$ cat config.mk
export PLATFORM = asap7
export DESIGN_NAME = vc_fifo_buffer_flat
export DESIGN_NICKNAME = d
export VERILOG_FILES = /design/src/rtl/vc_fifo_buffer_if.sv /design/src/rtl/vc_fifo_buffer.sv /design/src/flat_wrapper.sv
export SDC_FILE = /design/constraint.sdc
export NUM_CORES = 1
export LEC_CHECK = 0
export BUFFER_PORTS_ARGS = -buffer_cell BUFx2_ASAP7_75t_R
export CAP_MARGIN = 10
export CORE_MARGIN = 0.75
export CORE_UTILIZATION = 55
export CORNER = WC
export DETAILED_ROUTE_END_ITERATION = 8
export PLACE_DENSITY = 0.87
export SLEW_MARGIN = 20
export SYNTH_ARGS = -nofsm -noshare
export SYNTH_HDL_FRONTEND = slang
export SYNTH_SLANG_ARGS = --single-unit
$ cat constraint.sdc
# times in ps, capacitances in fF
create_clock -name clock -period 700 [get_ports clock]
set_clock_uncertainty 5 [all_clocks]
set_input_delay 70 -clock clock [delete_from_list [all_inputs] [get_ports clock]]
set_output_delay 70 -clock clock [all_outputs]
set_load 5 [all_outputs]
$ cat src/rtl/vc_fifo_buffer_if.sv
// Bus between the link receiver / switch control and the multi-VC input buffer.
interface vc_fifo_buffer_if #(
    parameter int WIDTH  = 8,
    parameter int DEPTH  = 4,
    parameter int NUM_VC = 2
);
    localparam int VCW = (NUM_VC > 1) ? $clog2(NUM_VC) : 1;
    localparam int CW  = $clog2(DEPTH) + 1;

    logic                    push;
    logic [VCW-1:0]          push_vc;
    logic [WIDTH-1:0]        tail;
    logic [NUM_VC-1:0]       pull;
    logic [NUM_VC*WIDTH-1:0] head;
    logic [NUM_VC*CW-1:0]    counter;
    logic [NUM_VC-1:0]       full;
    logic [NUM_VC-1:0]       empty;
    logic [NUM_VC-1:0]       credit;
    logic                    overflow;
    logic                    underflow;

    modport master (
        output push, push_vc, tail, pull,
        input  head, counter, full, empty, credit, overflow, underflow
    );

    modport slave (
        input  push, push_vc, tail, pull,
        output head, counter, full, empty, credit, overflow, underflow
    );
endinterface

$ cat src/rtl/vc_fifo_buffer.sv
// Multi-virtual-channel input buffer: NUM_VC circular FIFOs sharing one write
// port, each with its own pull, occupancy counter, full/empty and credit pulse.
module vc_fifo_buffer #(
    parameter int WIDTH  = 8,
    parameter int DEPTH  = 4,
    parameter int NUM_VC = 2
) (
    input logic             clock,
    input logic             reset,
    vc_fifo_buffer_if.slave bus
);
    localparam int VCW = (NUM_VC > 1) ? $clog2(NUM_VC) : 1;
    localparam int CW  = $clog2(DEPTH) + 1;
    localparam int PW  = $clog2(DEPTH);

    typedef logic [PW-1:0] ptr_t;
    typedef logic [CW-1:0] cnt_t;

    logic [WIDTH-1:0]  mem_q [NUM_VC][DEPTH];
    logic [WIDTH-1:0]  mem_d [NUM_VC][DEPTH];
    ptr_t              rd_q  [NUM_VC];
    ptr_t              rd_d  [NUM_VC];
    ptr_t              wr_q  [NUM_VC];
    ptr_t              wr_d  [NUM_VC];
    cnt_t              cnt_q [NUM_VC];
    cnt_t              cnt_d [NUM_VC];
    logic [NUM_VC-1:0] full_q, full_d;
    logic [NUM_VC-1:0] empty_q, empty_d;
    logic [NUM_VC-1:0] credit_q, credit_d;
    logic              overflow_q, overflow_d;
    logic              underflow_q, underflow_d;

    logic [NUM_VC-1:0] pull_acc;
    logic [NUM_VC-1:0] push_acc;
    logic [VCW-1:0]    vc_sel;
    logic              vc_ok;

    // Circular pointer increment; DEPTH need not be a power of two.
    function automatic ptr_t ptr_inc(input ptr_t p);
        ptr_t r;
        if (p == ptr_t'(DEPTH - 1)) begin
            r = {PW{1'b0}};
        end else begin
            r = p + ptr_t'(1);
        end
        return r;
    endfunction

    // Acceptance: pulls need a non-empty VC; a push needs a valid VC and either
    // room or a simultaneous accepted pull on the same VC.
    always_comb begin
        vc_sel   = (NUM_VC == 1) ? {VCW{1'b0}} : bus.push_vc;
        vc_ok    = (NUM_VC == 1) || (int'(bus.push_vc) < NUM_VC);
        pull_acc = {NUM_VC{1'b0}};
        push_acc = {NUM_VC{1'b0}};
        for (int v = 0; v < NUM_VC; v++) begin
            pull_acc[v] = bus.pull[v] & ~empty_q[v];
            push_acc[v] = bus.push & vc_ok & (int'(vc_sel) == v) &
                          (~full_q[v] | pull_acc[v]);
        end
    end

    // Next-state for pointers, storage, occupancy, flags and credit pulses.
    always_comb begin
        mem_d = mem_q;
        for (int v = 0; v < NUM_VC; v++) begin
            rd_d[v]  = pull_acc[v] ? ptr_inc(rd_q[v]) : rd_q[v];
            wr_d[v]  = push_acc[v] ? ptr_inc(wr_q[v]) : wr_q[v];
            if (push_acc[v]) begin
                mem_d[v][wr_q[v]] = bus.tail;
            end else begin
                mem_d[v][wr_q[v]] = mem_q[v][wr_q[v]];
            end
            cnt_d[v]   = cnt_q[v] + cnt_t'(push_acc[v]) - cnt_t'(pull_acc[v]);
            full_d[v]  = (cnt_d[v] == cnt_t'(DEPTH));
            empty_d[v] = (cnt_d[v] == {CW{1'b0}});
        end
        credit_d    = pull_acc;
        overflow_d  = overflow_q | (bus.push & ~(|push_acc));
        underflow_d = underflow_q | (|(bus.pull & empty_q));
    end

    // Control state; synchronous reset discards all queued flits.
    always_ff @(posedge clock) begin
        if (reset) begin
            for (int v = 0; v < NUM_VC; v++) begin
                rd_q[v]  <= {PW{1'b0}};
                wr_q[v]  <= {PW{1'b0}};
                cnt_q[v] <= {CW{1'b0}};
            end
            full_q      <= {NUM_VC{1'b0}};
            empty_q     <= {NUM_VC{1'b1}};
            credit_q    <= {NUM_VC{1'b0}};
            overflow_q  <= 1'b0;
            underflow_q <= 1'b0;
        end else begin
            rd_q        <= rd_d;
            wr_q        <= wr_d;
            cnt_q       <= cnt_d;
            full_q      <= full_d;
            empty_q     <= empty_d;
            credit_q    <= credit_d;
            overflow_q  <= overflow_d;
            underflow_q <= underflow_d;
        end
    end

    // Flit storage is deliberately not reset.
    always_ff @(posedge clock) begin
        mem_q <= mem_d;
    end

    // Head of each VC (zero while empty) and packed occupancy fields.
    always_comb begin
        bus.head    = {(NUM_VC*WIDTH){1'b0}};
        bus.counter = {(NUM_VC*CW){1'b0}};
        for (int v = 0; v < NUM_VC; v++) begin
            if (empty_q[v]) begin
                bus.head[v*WIDTH +: WIDTH] = {WIDTH{1'b0}};
            end else begin
                bus.head[v*WIDTH +: WIDTH] = mem_q[v][rd_q[v]];
            end
            bus.counter[v*CW +: CW] = cnt_q[v];
        end
    end

    assign bus.full      = full_q;
    assign bus.empty     = empty_q;
    assign bus.credit    = credit_q;
    assign bus.overflow  = overflow_q;
    assign bus.underflow = underflow_q;
endmodule
$ cat src/flat_wrapper.sv
// flat-port wrapper written by rule: the top's interface ports become plain ports
module vc_fifo_buffer_flat 
#(
    parameter int WIDTH  = 8,
    parameter int DEPTH  = 4,
    parameter int NUM_VC = 2
)
  (clock, reset, bus_push, bus_push_vc, bus_tail, bus_pull, bus_head, bus_counter, bus_full, bus_empty, bus_credit, bus_overflow, bus_underflow);
  vc_fifo_buffer_if #(.WIDTH(WIDTH), .DEPTH(DEPTH), .NUM_VC(NUM_VC)) bus_i ();
  input logic clock;
  input logic reset;
  input wire logic [$bits(bus_i.push)-1:0] bus_push;
  input wire logic [$bits(bus_i.push_vc)-1:0] bus_push_vc;
  input wire logic [$bits(bus_i.tail)-1:0] bus_tail;
  input wire logic [$bits(bus_i.pull)-1:0] bus_pull;
  output wire logic [$bits(bus_i.head)-1:0] bus_head;
  output wire logic [$bits(bus_i.counter)-1:0] bus_counter;
  output wire logic [$bits(bus_i.full)-1:0] bus_full;
  output wire logic [$bits(bus_i.empty)-1:0] bus_empty;
  output wire logic [$bits(bus_i.credit)-1:0] bus_credit;
  output wire logic [$bits(bus_i.overflow)-1:0] bus_overflow;
  output wire logic [$bits(bus_i.underflow)-1:0] bus_underflow;
  assign bus_i.push = bus_push;
  assign bus_i.push_vc = bus_push_vc;
  assign bus_i.tail = bus_tail;
  assign bus_i.pull = bus_pull;
  assign bus_head = bus_i.head;
  assign bus_counter = bus_i.counter;
  assign bus_full = bus_i.full;
  assign bus_empty = bus_i.empty;
  assign bus_credit = bus_i.credit;
  assign bus_overflow = bus_i.overflow;
  assign bus_underflow = bus_i.underflow;
  vc_fifo_buffer #(.WIDTH(WIDTH), .DEPTH(DEPTH), .NUM_VC(NUM_VC)) u_core (.clock(clock), .reset(reset), .bus(bus_i));
endmodule
==> impl_metrics.py, run 1 <==
metrics = {
    "layout": {
        "final_area_sq_um": 64.5,
        "finish.utilization": 0.597,
        "syn2layout_area_growth_pct": 5.06,
        "final_cells": 576,
        "antenna_cells": 0,
        "drive_above_1_share": 0.434,
        "fill_cells": 530,
        "final_nets": 511,
    },
    "routing": {
        "num_vias": 3772,
        "dr.pass1.iters": 3,
        "vias_per_cell": 6.55,
        "drt_wl_total_microns": 929,
        "wl_m3_microns": 464,
        "wl_per_cell_microns": 1.61,
        "drtAntennaViolNets": 0,
        "drcViolationCount": 0,
        "routed-wl-m4_microns": 60,
        "m2_length_microns": 374,
        "drtIter0Drc": 129,
    },
    "floorplan": {
        "die_width_microns": 12.1,
        "pin_count": 44,
        "die_h_microns": 12.1,
        "dieArea_sq_um": 146,
        "fp-row-count": 38,
        "fp.coreArea_sq_um": 108,
        "initial_utilization": 0.568,
    },
    "clock_tree": {
        "htree_levels": 3,
        "cts.clk_slew.worst_paths_ps": 59,
        "post_cts_resized": 0,
        "cts_sinks": 86,
        "cts_made_buffers": 9,
        "cts_root_buf": "BUFx2",
        "cts_tree": "done",
        "max-clock-path-buffers": 2,
        "clk_latency_ps": 98,
    },
    "timing": {
        "rsz0062_at_grt": "false",
        "setup_violations": 0,
        "relSlewSlack": 0.213,
        "maxSlewViolCount": 0,
        "hold_violations": 0,
        "max_freq_mhz": 1800,
        "fin_crit_ps": 555,
        "period_share": 0.793,
        "worst_slew_pin_slew_ps": 252,
        "tns_ps": 0,
    },
    "power": {
        "comb_power_share": 0.450,
        "leakage_nw": 742,
        "ir_drop_mv": 3.76,
        "pwr-share-clk": 0.111,
        "p_sw_frac": 0.341,
        "seqPwrFrac": 0.439,
        "finalPower_w": 0.000521,
        "p_int_w": 0.000342,
        "power_density_mw_per_mm2": 8080,
        "power_switching_w": 0.000178,
    },
    "setup_path": {
        "crit_fanout": 14,
        "cp.arrival_ps": 649,
        "required_ps": 793,
        "critPathLaunchType": "flop",
        "worstRegToRegCells": 7,
        "rrSetupSlack_ps": 145,
        "end_kind": "flop",
        "critPathKind": "flop to flop",
    },
    "status": {
        "status": "finished clean",
    },
    "logic_synthesis": {
        "ys_warn_count": 1,
        "netlist_instances": 463,
        "synth.net_count": 479,
        "netlist_area_sq_um": 61.4,
        "synthArstFlopShare": 0,
        "avgSynthCellArea_sq_um": 0.133,
        "yosysUniqueCellTypes": 26,
        "ys_ff_latch": 86,
        "ys_seq_area_frac": 0.409,
        "synth_top_flop_cell": "DFFHQNx1",
    },
    "place": {
        "place_hpwl_microns": 636,
        "post_dp_cell_area_sq_um": 62.5,
        "dp_cells": 553,
        "gp_congestion": 0.547,
        "place.port_buffers": 43,
    },
    "min_path": {
        "min_path_cells": 2,
        "hold_path.class": "primary input to flop",
    },
    "global_routing": {
        "first_global_vias": 3656,
        "grt_max_degree": 34,
        "grt.overflow.total": 0,
        "gr-usage-all-layers": 0.0801,
        "grt_pass1_wl_mm": 1.56,
    },
    "flow_run": {
        "drv_cap": 0,
    },
}
[sequential cells by signal (all words and copies together), names as in the netlist]
signal and count:
u_core.wr_q 4, u_core.bus.overflow 1, u_core.bus.empty 2, u_core.bus.underflow 1, u_core.mem_q 64, u_core.rd_q 4, u_core.bus.counter 6, u_core.bus.full 2
u_core.bus.credit 2
[logic make-up (layout without fill, tap and decap cells)]
family | Yosys count | in the layout | share of synthesized area
buffers and inverters | 89 | 126 | 0.114
AND/OR/NAND/NOR | 141 | 141 | 0.207
AO/OA/AOI/OAI | 133 | 133 | 0.233
adder cells (fa/ha/maj) | 2 | 2 | 0.00665
flip-flops | 86 | 86 | 0.409
XOR/XNOR | 12 | 12 | 0.0314
[cells in the mapped netlist (7+ instances only)]
master / count / area share
NAND2x1: 101 / 0.14
OA21x2: 87 / 0.14
DFFHQNx1: 86 / 0.41
INVx1: 58 / 0.041
OA211x2: 34 / 0.065
BUFx2: 13 / 0.015
XNOR2x2: 12 / 0.031
AND2x2: 9 / 0.013
AND3x1: 9 / 0.013
BUFx6f: 9 / 0.021
BUFx12f: 8 / 0.034
NOR2x1: 7 / 0.010
[repair_timing]
item                      in CTS  in global routing
hold endpoints to repair       2                 12
hold buffers                   1                  4
setup buffers                  0                  0
[cell usage in the layout, fill, tap and decap left out, types with 6 or more instances in the layout]
cell type  count
NOR2x1         7
BUFx4f         6
XNOR2x2       12
NAND2x1      101
DFFHQNx1      84
OA21x2        87
OA211x2       34
BUFx2         60
AND3x1         9
AND2x2         9
INVx1         58
[per-layer routing]
layer | vias to the layer above | track usage | part of all wire
M7 | - | 0 | 0
M6 | 0 | 0 | 0
M5 | 0 | 0.0321 | 0.031
M4 | 34 | 0.0204 | 0.065
M3 | 154 | 0.165 | 0.50
M2 | 2016 | 0.173 | 0.40
M1 | 1568 | - | -
[final timing paths]
check	endpoint	from
max	u_core.bus.full[1]$_SDFF_PP0_	u_core.bus.empty[1]$_SDFF_PP1_
min	u_core.mem_q[15]$_DFFE_PP_	bus_tail[7]
max reg2reg	u_core.bus.full[1]$_SDFF_PP0_	u_core.bus.empty[1]$_SDFF_PP1_
min reg2reg	u_core.bus.overflow$_SDFF_PP0_	u_core.bus.overflow$_SDFF_PP0_
[through the flow]
step	hold slack, ps	setup slack (ps)
final	10.3	145
after detailed placement	74.0	157
after global placement	73.8	160
after global routing	0.139	121
after CTS	4.53	147
after floorplan	71.3	201
[worst max-delay path, stage by stage, from the launching register on]
cell and delay [ps]:
DFFHQNx1 154, NAND2x1 83, AND2x2 48, OA21x2 34, FAx1 100, AND2x2 55
AO22x1 43, AND2x2 32
[power by group through the flow]
stage | logic, W | registers (W) | clock network, W
CTS | 0.000235 | 0.000229 | 0.0000584
detailed placement | 0.000234 | 0.000234 | 0
finish | 0.000234 | 0.000229 | 0.0000577
floorplan | 0.000212 | 0.000225 | 0
global route | 0.000246 | 0.000232 | 0.0000617
global placement | 0.000231 | 0.000234 | 0
[area by class of cell]
cell class | count | area [sq um] | area share
Clock buffer | 16 | 1.39 | 0.0215
Inverter | 59 | 2.62 | 0.0407
Multi-Input combinational cell | 288 | 29.3 | 0.455
Sequential cell | 86 | 25.1 | 0.389
Tap cell | 76 | 2.22 | 0.0344
Timing Repair Buffer | 51 | 3.83 | 0.0595
Note: power is estimated with default switching activity, not from simulation.
==> inputs of run 2 (changes only) <==
--- a/config.mk
+++ b/config.mk
@@ -8,10 +8,10 @@
 export BUFFER_PORTS_ARGS = -buffer_cell BUFx2_ASAP7_75t_R
 export CAP_MARGIN = 10
 export CORE_MARGIN = 0.75
-export CORE_UTILIZATION = 55
+export CORE_UTILIZATION = 54
 export CORNER = WC
 export DETAILED_ROUTE_END_ITERATION = 8
-export PLACE_DENSITY = 0.87
+export PLACE_DENSITY = 0.89
 export SLEW_MARGIN = 20
 export SYNTH_ARGS = -nofsm -noshare
 export SYNTH_HDL_FRONTEND = slang
==> constraint.sdc (replaced) <==
# times in ps, capacitances in fF
create_clock -name clock -period 460 [get_ports clock]
set_clock_uncertainty 5 [all_clocks]
set_input_delay 46 -clock clock [delete_from_list [all_inputs] [get_ports clock]]
set_output_delay 46 -clock clock [all_outputs]
set_load 5 [all_outputs]
==> impl_metrics.py, run 2 (synthesized netlist as in run 1, its figures left out) <==
metrics = {
    "routing": {
        "drtAntennaViolNets": 0,
        "drt_wl_total_mm": 1.01,
        "dr.pass1.iters": 3,
        "wl_per_cell_microns": 1.64,
        "num_vias": 3987,
        "vias_per_cell": 6.50,
        "drtIter0Drc": 89,
        "drcViolationCount": 0,
    },
    "layout": {
        "multi_input_area_sq_um": 29.4,
        "final_area_sq_um": 68.4,
        "final_common_cell": "NAND2x1",
        "regArea_sq_um": 25.1,
        "drive_above_1_share": 0.479,
        "regMostFlops": "u_core.mem_q",
        "mostFrequentLayoutCells": "NAND2x1, OA21x2, DFFHQNx1, BUFx2, INVx1",
        "antenna_cells": 0,
        "fill_cells": 522,
        "final_nets": 546,
        "syn2layout_area_growth_pct": 11.5,
        "largest_reg_flops": 64,
        "final_cells": 613,
    },
    "setup_path": {
        "crit_fanout": 4,
        "critPathKind": "flop to flop",
        "critPathLaunchType": "flop",
        "required_ps": 534,
        "worstRegToRegCells": 10,
        "cp.arrival_ps": 533,
        "end_kind": "flop",
    },
    "timing": {
        "hold_violations": 0,
        "maxSlewViolCount": 0,
        "setup_violations": 0,
        "worst_slew_pin_slew_ps": 128,
        "period_share": 0.998,
        "max_freq_mhz": 2180,
        "relSlewSlack": 0.599,
        "whs_ps": 8.21,
        "rsz0062_at_grt": "true",
        "fin_crit_ps": 459,
        "tns_ps": 0,
    },
    "clock_tree": {
        "cts_tree": "done",
        "cts_made_buffers": 9,
        "htree_levels": 3,
        "cts_sinks": 86,
        "cts.clk_slew.worst_paths_ps": 41,
        "max-clock-path-buffers": 2,
        "clk_latency_ps": 93,
        "cts_root_buf": "BUFx4",
    },
    "global_routing": {
        "gr-usage-all-layers": 0.0854,
        "grt_max_degree": 34,
        "grt.overflow.total": 0,
        "first_global_vias": 3792,
        "grt_pass1_wl_mm": 1.67,
    },
    "power": {
        "finalPower_w": 0.000859,
        "power_density_mw_per_mm2": 12600,
        "seqPwrFrac": 0.394,
        "p_sw_frac": 0.334,
        "power_switching_w": 0.000287,
        "ir_drop_mv": 7.11,
        "comb_power_share": 0.455,
        "leakage_nw": 821,
        "pwr-share-clk": 0.151,
        "p_int_w": 0.000572,
    },
    "place": {
        "place_hpwl_microns": 692,
        "dp_cells": 581,
        "place.port_buffers": 43,
        "gp_congestion": 0.540,
        "post_dp_cell_area_sq_um": 64.7,
    },
    "min_path": {
        "min_path_cells": 3,
        "hold_path.class": "primary input to flop",
    },
    "floorplan": {
        "dieArea_sq_um": 148,
        "die_h_microns": 12.2,
        "pin_count": 44,
        "die_width_microns": 12.2,
        "initial_utilization": 0.548,
        "fp-row-count": 39,
        "fp.coreArea_sq_um": 112,
    },
    "flow_run": {
        "drv_cap": 0,
    },
    "status": {
        "status": "finished clean",
    },
}
==> run 2: cell types whose count changed in the layout (fill, tap and decap cells not counted), moves of 2 or more <==
cell    change
BUFx2      +18
BUFx24      +2
BUFx3       +7
BUFx4       +9
BUFx4f      -6
INVx1       -3
INVx2       +3
INVx5       +2
==> run 2: worst paths after layout <==
check | slack [ps] | end | startpoint
worst max-delay path | 1 | u_core.bus.full[0]$_SDFF_PP0_ | u_core.bus.empty[0]$_SDFF_PP1_
worst max register to register | 1 | u_core.bus.full[0]$_SDFF_PP0_ | u_core.bus.empty[0]$_SDFF_PP1_
worst min register to register | 77 | u_core.bus.overflow$_SDFF_PP0_ | u_core.bus.overflow$_SDFF_PP0_
worst min-delay path | 8 | u_core.bus.empty[1]$_SDFF_PP1_ | reset
==> run 2: power groups by stage <==
stage	registers [W]	clock network (W)	logic, W
4_1_cts	0.000338	0.000131	0.000389
5_1_grt	0.000343	0.000137	0.000409
6_report	0.000339	0.000130	0.000391
3_3_place_gp	0.000345	0	0.000374
3_5_place_dp	0.000347	0	0.000380
2_1_floorplan	0.000343	0	0.000323
==> run 2: critical path, cell delays in order (launching register included) <==
cell and delay, ps:
DFFHQNx1 91, AND2x4 41, OA211x2 53, INVx2 14
NOR2x1 19, FAx1 39, XNOR2x2 65, XNOR2x2 45
NAND2x1 16, INVx1 22, OA21x2 33
==> run 2: area by class of cell <==
class | instances | area share
repair buffers | 86 | 0.0978
flip-flops and latches | 86 | 0.367
clock inverters | 4 | 0.00575
multi-input cells | 288 | 0.430
inverters | 59 | 0.0390
clock buffers | 12 | 0.0273
well taps | 78 | 0.0332
==> run 2: metrics by stage <==
stage | setup slack, ps | util
5_1_grt | -15.0 | 0.611
6_report | 0.968 | 0.611
3_3_place_gp | 4.48 | 0.577
3_5_place_dp | -5.93 | 0.577
4_1_cts | -4.85 | 0.608
2_1_floorplan | -14.9 | -
==> run 2: timing repair <==
item                       CTS  global route
hold endpoints to repair    71             0
gates cloned                 0             0
hold buffers                10             0
gates resized for setup      5             5
setup endpoints to repair   17            18
pin swaps                    5             4
setup buffers                5             2
==> run 2: per-layer routing <==
metal | global-route usage | vias to the layer above | wire length (microns)
M4 | 0.0186 | 28 | 88
M2 | 0.186 | 2110 | 377
M5 | 0.0279 | 0 | 26
M3 | 0.182 | 211 | 512
M6 | 0 | 0 | 0
M1 | - | 1638 | -
M7 | 0 | - | 0
==> inputs of run 3 (changes only) <==
--- a/config.mk
+++ b/config.mk
@@ -5,6 +5,7 @@
 export SDC_FILE = /design/constraint.sdc
 export NUM_CORES = 1
 export LEC_CHECK = 0
+export ABC_AREA = 1
 export BUFFER_PORTS_ARGS = -buffer_cell BUFx2_ASAP7_75t_R
 export CAP_MARGIN = 10
 export CORE_MARGIN = 0.75
@@ -12,6 +13,7 @@
 export CORNER = WC
 export DETAILED_ROUTE_END_ITERATION = 8
 export PLACE_DENSITY = 0.89
+export REMOVE_ABC_BUFFERS = 1
 export SLEW_MARGIN = 20
 export SYNTH_ARGS = -nofsm -noshare
 export SYNTH_HDL_FRONTEND = slang
==> impl_metrics.py, run 3 <==
metrics = {
    "layout": {
        "drive_above_1_share": 0.232,
        "largest_reg_flops": 64,
        "multi_input_area_sq_um": 32.1,
        "mostFrequentLayoutCells": "DFFHQNx1, OAI21x1, AO21x1, BUFx2, INVx1",
        "regArea_sq_um": 25.1,
        "final_area_sq_um": 69.2,
        "regMostFlops": "u_core.mem_q",
        "antenna_cells": 0,
        "fill_cells": 526,
        "final_nets": 520,
        "final_common_cell": "DFFHQNx1",
        "syn2layout_area_growth_pct": 11.9,
        "finish.utilization": 0.615,
    },
    "setup_path": {
        "worstRegToRegCells": 8,
        "end_kind": "flop",
        "critPathKind": "flop to flop",
        "cp.arrival_ps": 534,
        "crit_fanout": 3,
        "required_ps": 532,
        "critPathLaunchType": "flop",
    },
    "clock_tree": {
        "cts_made_buffers": 9,
        "htree_levels": 3,
        "max-clock-path-buffers": 2,
        "clk_latency_ps": 94,
        "cts_tree": "done",
        "cts_sinks": 86,
        "cts.clk_slew.worst_paths_ps": 42,
        "cts_root_buf": "BUFx4",
    },
    "floorplan": {
        "pin_count": 44,
        "die_h_microns": 12.2,
        "fp.coreArea_sq_um": 113,
        "die_width_microns": 12.2,
        "dieArea_sq_um": 149,
        "initial_utilization": 0.550,
        "fp-row-count": 39,
    },
    "global_routing": {
        "grt_pass1_wl_mm": 1.77,
        "gr-usage-all-layers": 0.0900,
        "grt.overflow.total": 0,
        "grt_max_degree": 35,
        "first_global_vias": 3998,
    },
    "logic_synthesis": {
        "netlist_top_cells_count": "DFFHQNx1, OAI21x1, AO21x1",
        "ys_warn_count": 1,
        "netlist_area_sq_um": 61.9,
        "avgSynthCellArea_sq_um": 0.135,
        "synthTopCellsByArea": "DFFHQNx1, OAI21x1, AO21x1",
        "yosys.area.top_type": "DFFHQNx1",
        "synthArstFlopShare": 0,
        "netlist_instances": 457,
        "ys_ff_latch": 86,
        "synth.most_common_cell": "DFFHQNx1",
        "synthDominantCellAreaShare": 0.405,
        "synth_top_flop_cell": "DFFHQNx1",
        "yosysUniqueCellTypes": 26,
        "ys_seq_area_frac": 0.405,
    },
    "place": {
        "gp_congestion": 0.563,
        "post_dp_cell_area_sq_um": 65.5,
        "place.port_buffers": 43,
        "place_hpwl_microns": 808,
    },
    "flow_run": {
        "drv_cap": 0,
    },
    "timing": {
        "setup_violations": 1,
        "rsz0062_at_grt": "true",
        "relSlewSlack": 0.304,
        "worst_slew_pin_slew_ps": 223,
        "maxSlewViolCount": 0,
        "hold_violations": 0,
        "max_freq_mhz": 2170,
        "period_share": 1.00,
        "whs_ps": 5.28,
        "setup_ws_ps": -1.18,
        "fin_crit_ps": 461,
    },
    "power": {
        "power_density_mw_per_mm2": 11600,
        "leakage_nw": 777,
        "ir_drop_mv": 5.69,
    },
    "routing": {
        "vias_per_cell": 7.17,
        "dr.pass1.iters": 6,
        "drt_wl_total_mm": 1.07,
        "wl_per_cell_microns": 1.82,
        "drtAntennaViolNets": 0,
        "drcViolationCount": 0,
        "drtIter0Drc": 63,
        "num_vias": 4207,
    },
    "status": {
        "failed_checks": "setup timing",
        "status": "finished, violations left",
    },
    "min_path": {
        "hold_path.class": "primary input to flop",
        "min_path_cells": 3,
    },
}
[run 3: changes by cell type after synthesis, sizes merged, moves of 10 or more]
| cell | change |
|---|---|
| AO21 | +63 |
| OA211 | -34 |
| OR4 | +28 |
| NOR2 | +10 |
| NAND2 | -77 |
| OA21 | -82 |
| XNOR2 | -11 |
| OAI21 | +68 |
| AOI21 | +20 |
| INV | -19 |
| NAND3 | +25 |
[run 3: path summary, 6_finish.rpt]
kind	start	endpoint	slack [ps]
min	reset	u_core.wr_q[1]$_SDFFE_PP0P_	5
max	u_core.bus.empty[0]$_SDFF_PP1_	u_core.bus.empty[0]$_SDFF_PP1_	-1
min reg2reg	u_core.mem_q[3]$_DFFE_PP_	u_core.mem_q[3]$_DFFE_PP_	70
max reg2reg	u_core.bus.empty[0]$_SDFF_PP1_	u_core.bus.empty[0]$_SDFF_PP1_	-1
[run 3: report_power, final]
group,switching (W),internal (W),total (W)
combinational,0.000181,0.000134,0.000316
clock,0.0000638,0.0000755,0.000139
sequential,0.0000507,0.000294,0.000345
total,0.000296,0.000503,0.000800
[run 3: logic make-up (layout without fill, tap and decap cells)]
family | after synthesis | in the layout | synth area share
AO/OA/AOI/OAI | 165 | 165 | 0.279
AND/OR/NAND/NOR | 121 | 121 | 0.214
flip-flops | 86 | 86 | 0.405
buffers and inverters | 76 | 128 | 0.0773
XOR/XNOR | 7 | 7 | 0.0181
adder cells (fa/ha/maj) | 2 | 2 | 0.00660
[run 3: timing repair]
action                                  in CTS  in global routing
hold buffers                                10                  0
endpoints found under the setup margin      16                 19
gates resized for setup                      3                 13
setup buffers                                0                  3
endpoints found under the hold margin       35                  0
pin swaps                                    0                  4
[run 3: critical path, cell delays in order (launching register included)]
cell      delay [ps]
DFFHQNx1         106
NAND2x1           33
XOR2x2            61
AND2x4            31
FAx1              95
NOR2x1            43
INVx1             28
OAI21x1           22
AOI21x1           19
[run 3: cell type report]
| type | count | area share |
|---|---|---|
| flip-flops and latches | 86 | 0.362 |
| inverters | 40 | 0.0276 |
| clock inverters | 3 | 0.00463 |
| clock buffers | 13 | 0.0305 |
| multi-input cells | 295 | 0.463 |
| well taps | 78 | 0.0329 |
| repair buffers | 72 | 0.0786 |
[run 3: metal layers]
layer / global-route usage / share of wire / vias up / routed length (microns)
M1: - / - / 1657 / -
M3: 0.190 / 0.52 / 235 / 554
M6: 0 / 0 / 0 / 0
M7: 0 / 0 / - / 0
M2: 0.198 / 0.37 / 2272 / 394
M5: 0.0307 / 0.035 / 0 / 38
M4: 0.0198 / 0.078 / 43 / 84
[run 3: through the flow]
stage               total power (W)  setup slack, ps  setup TNS [ps]  instances
floorplan                  0.000594             -138            -774        421
global placement           0.000656             17.9               0        558
detailed placement         0.000663             4.18               0        558
CTS                        0.000797             1.17               0        584
global route               0.000824            -11.4           -22.2        587
finish                     0.000800            -1.18           -1.18        587
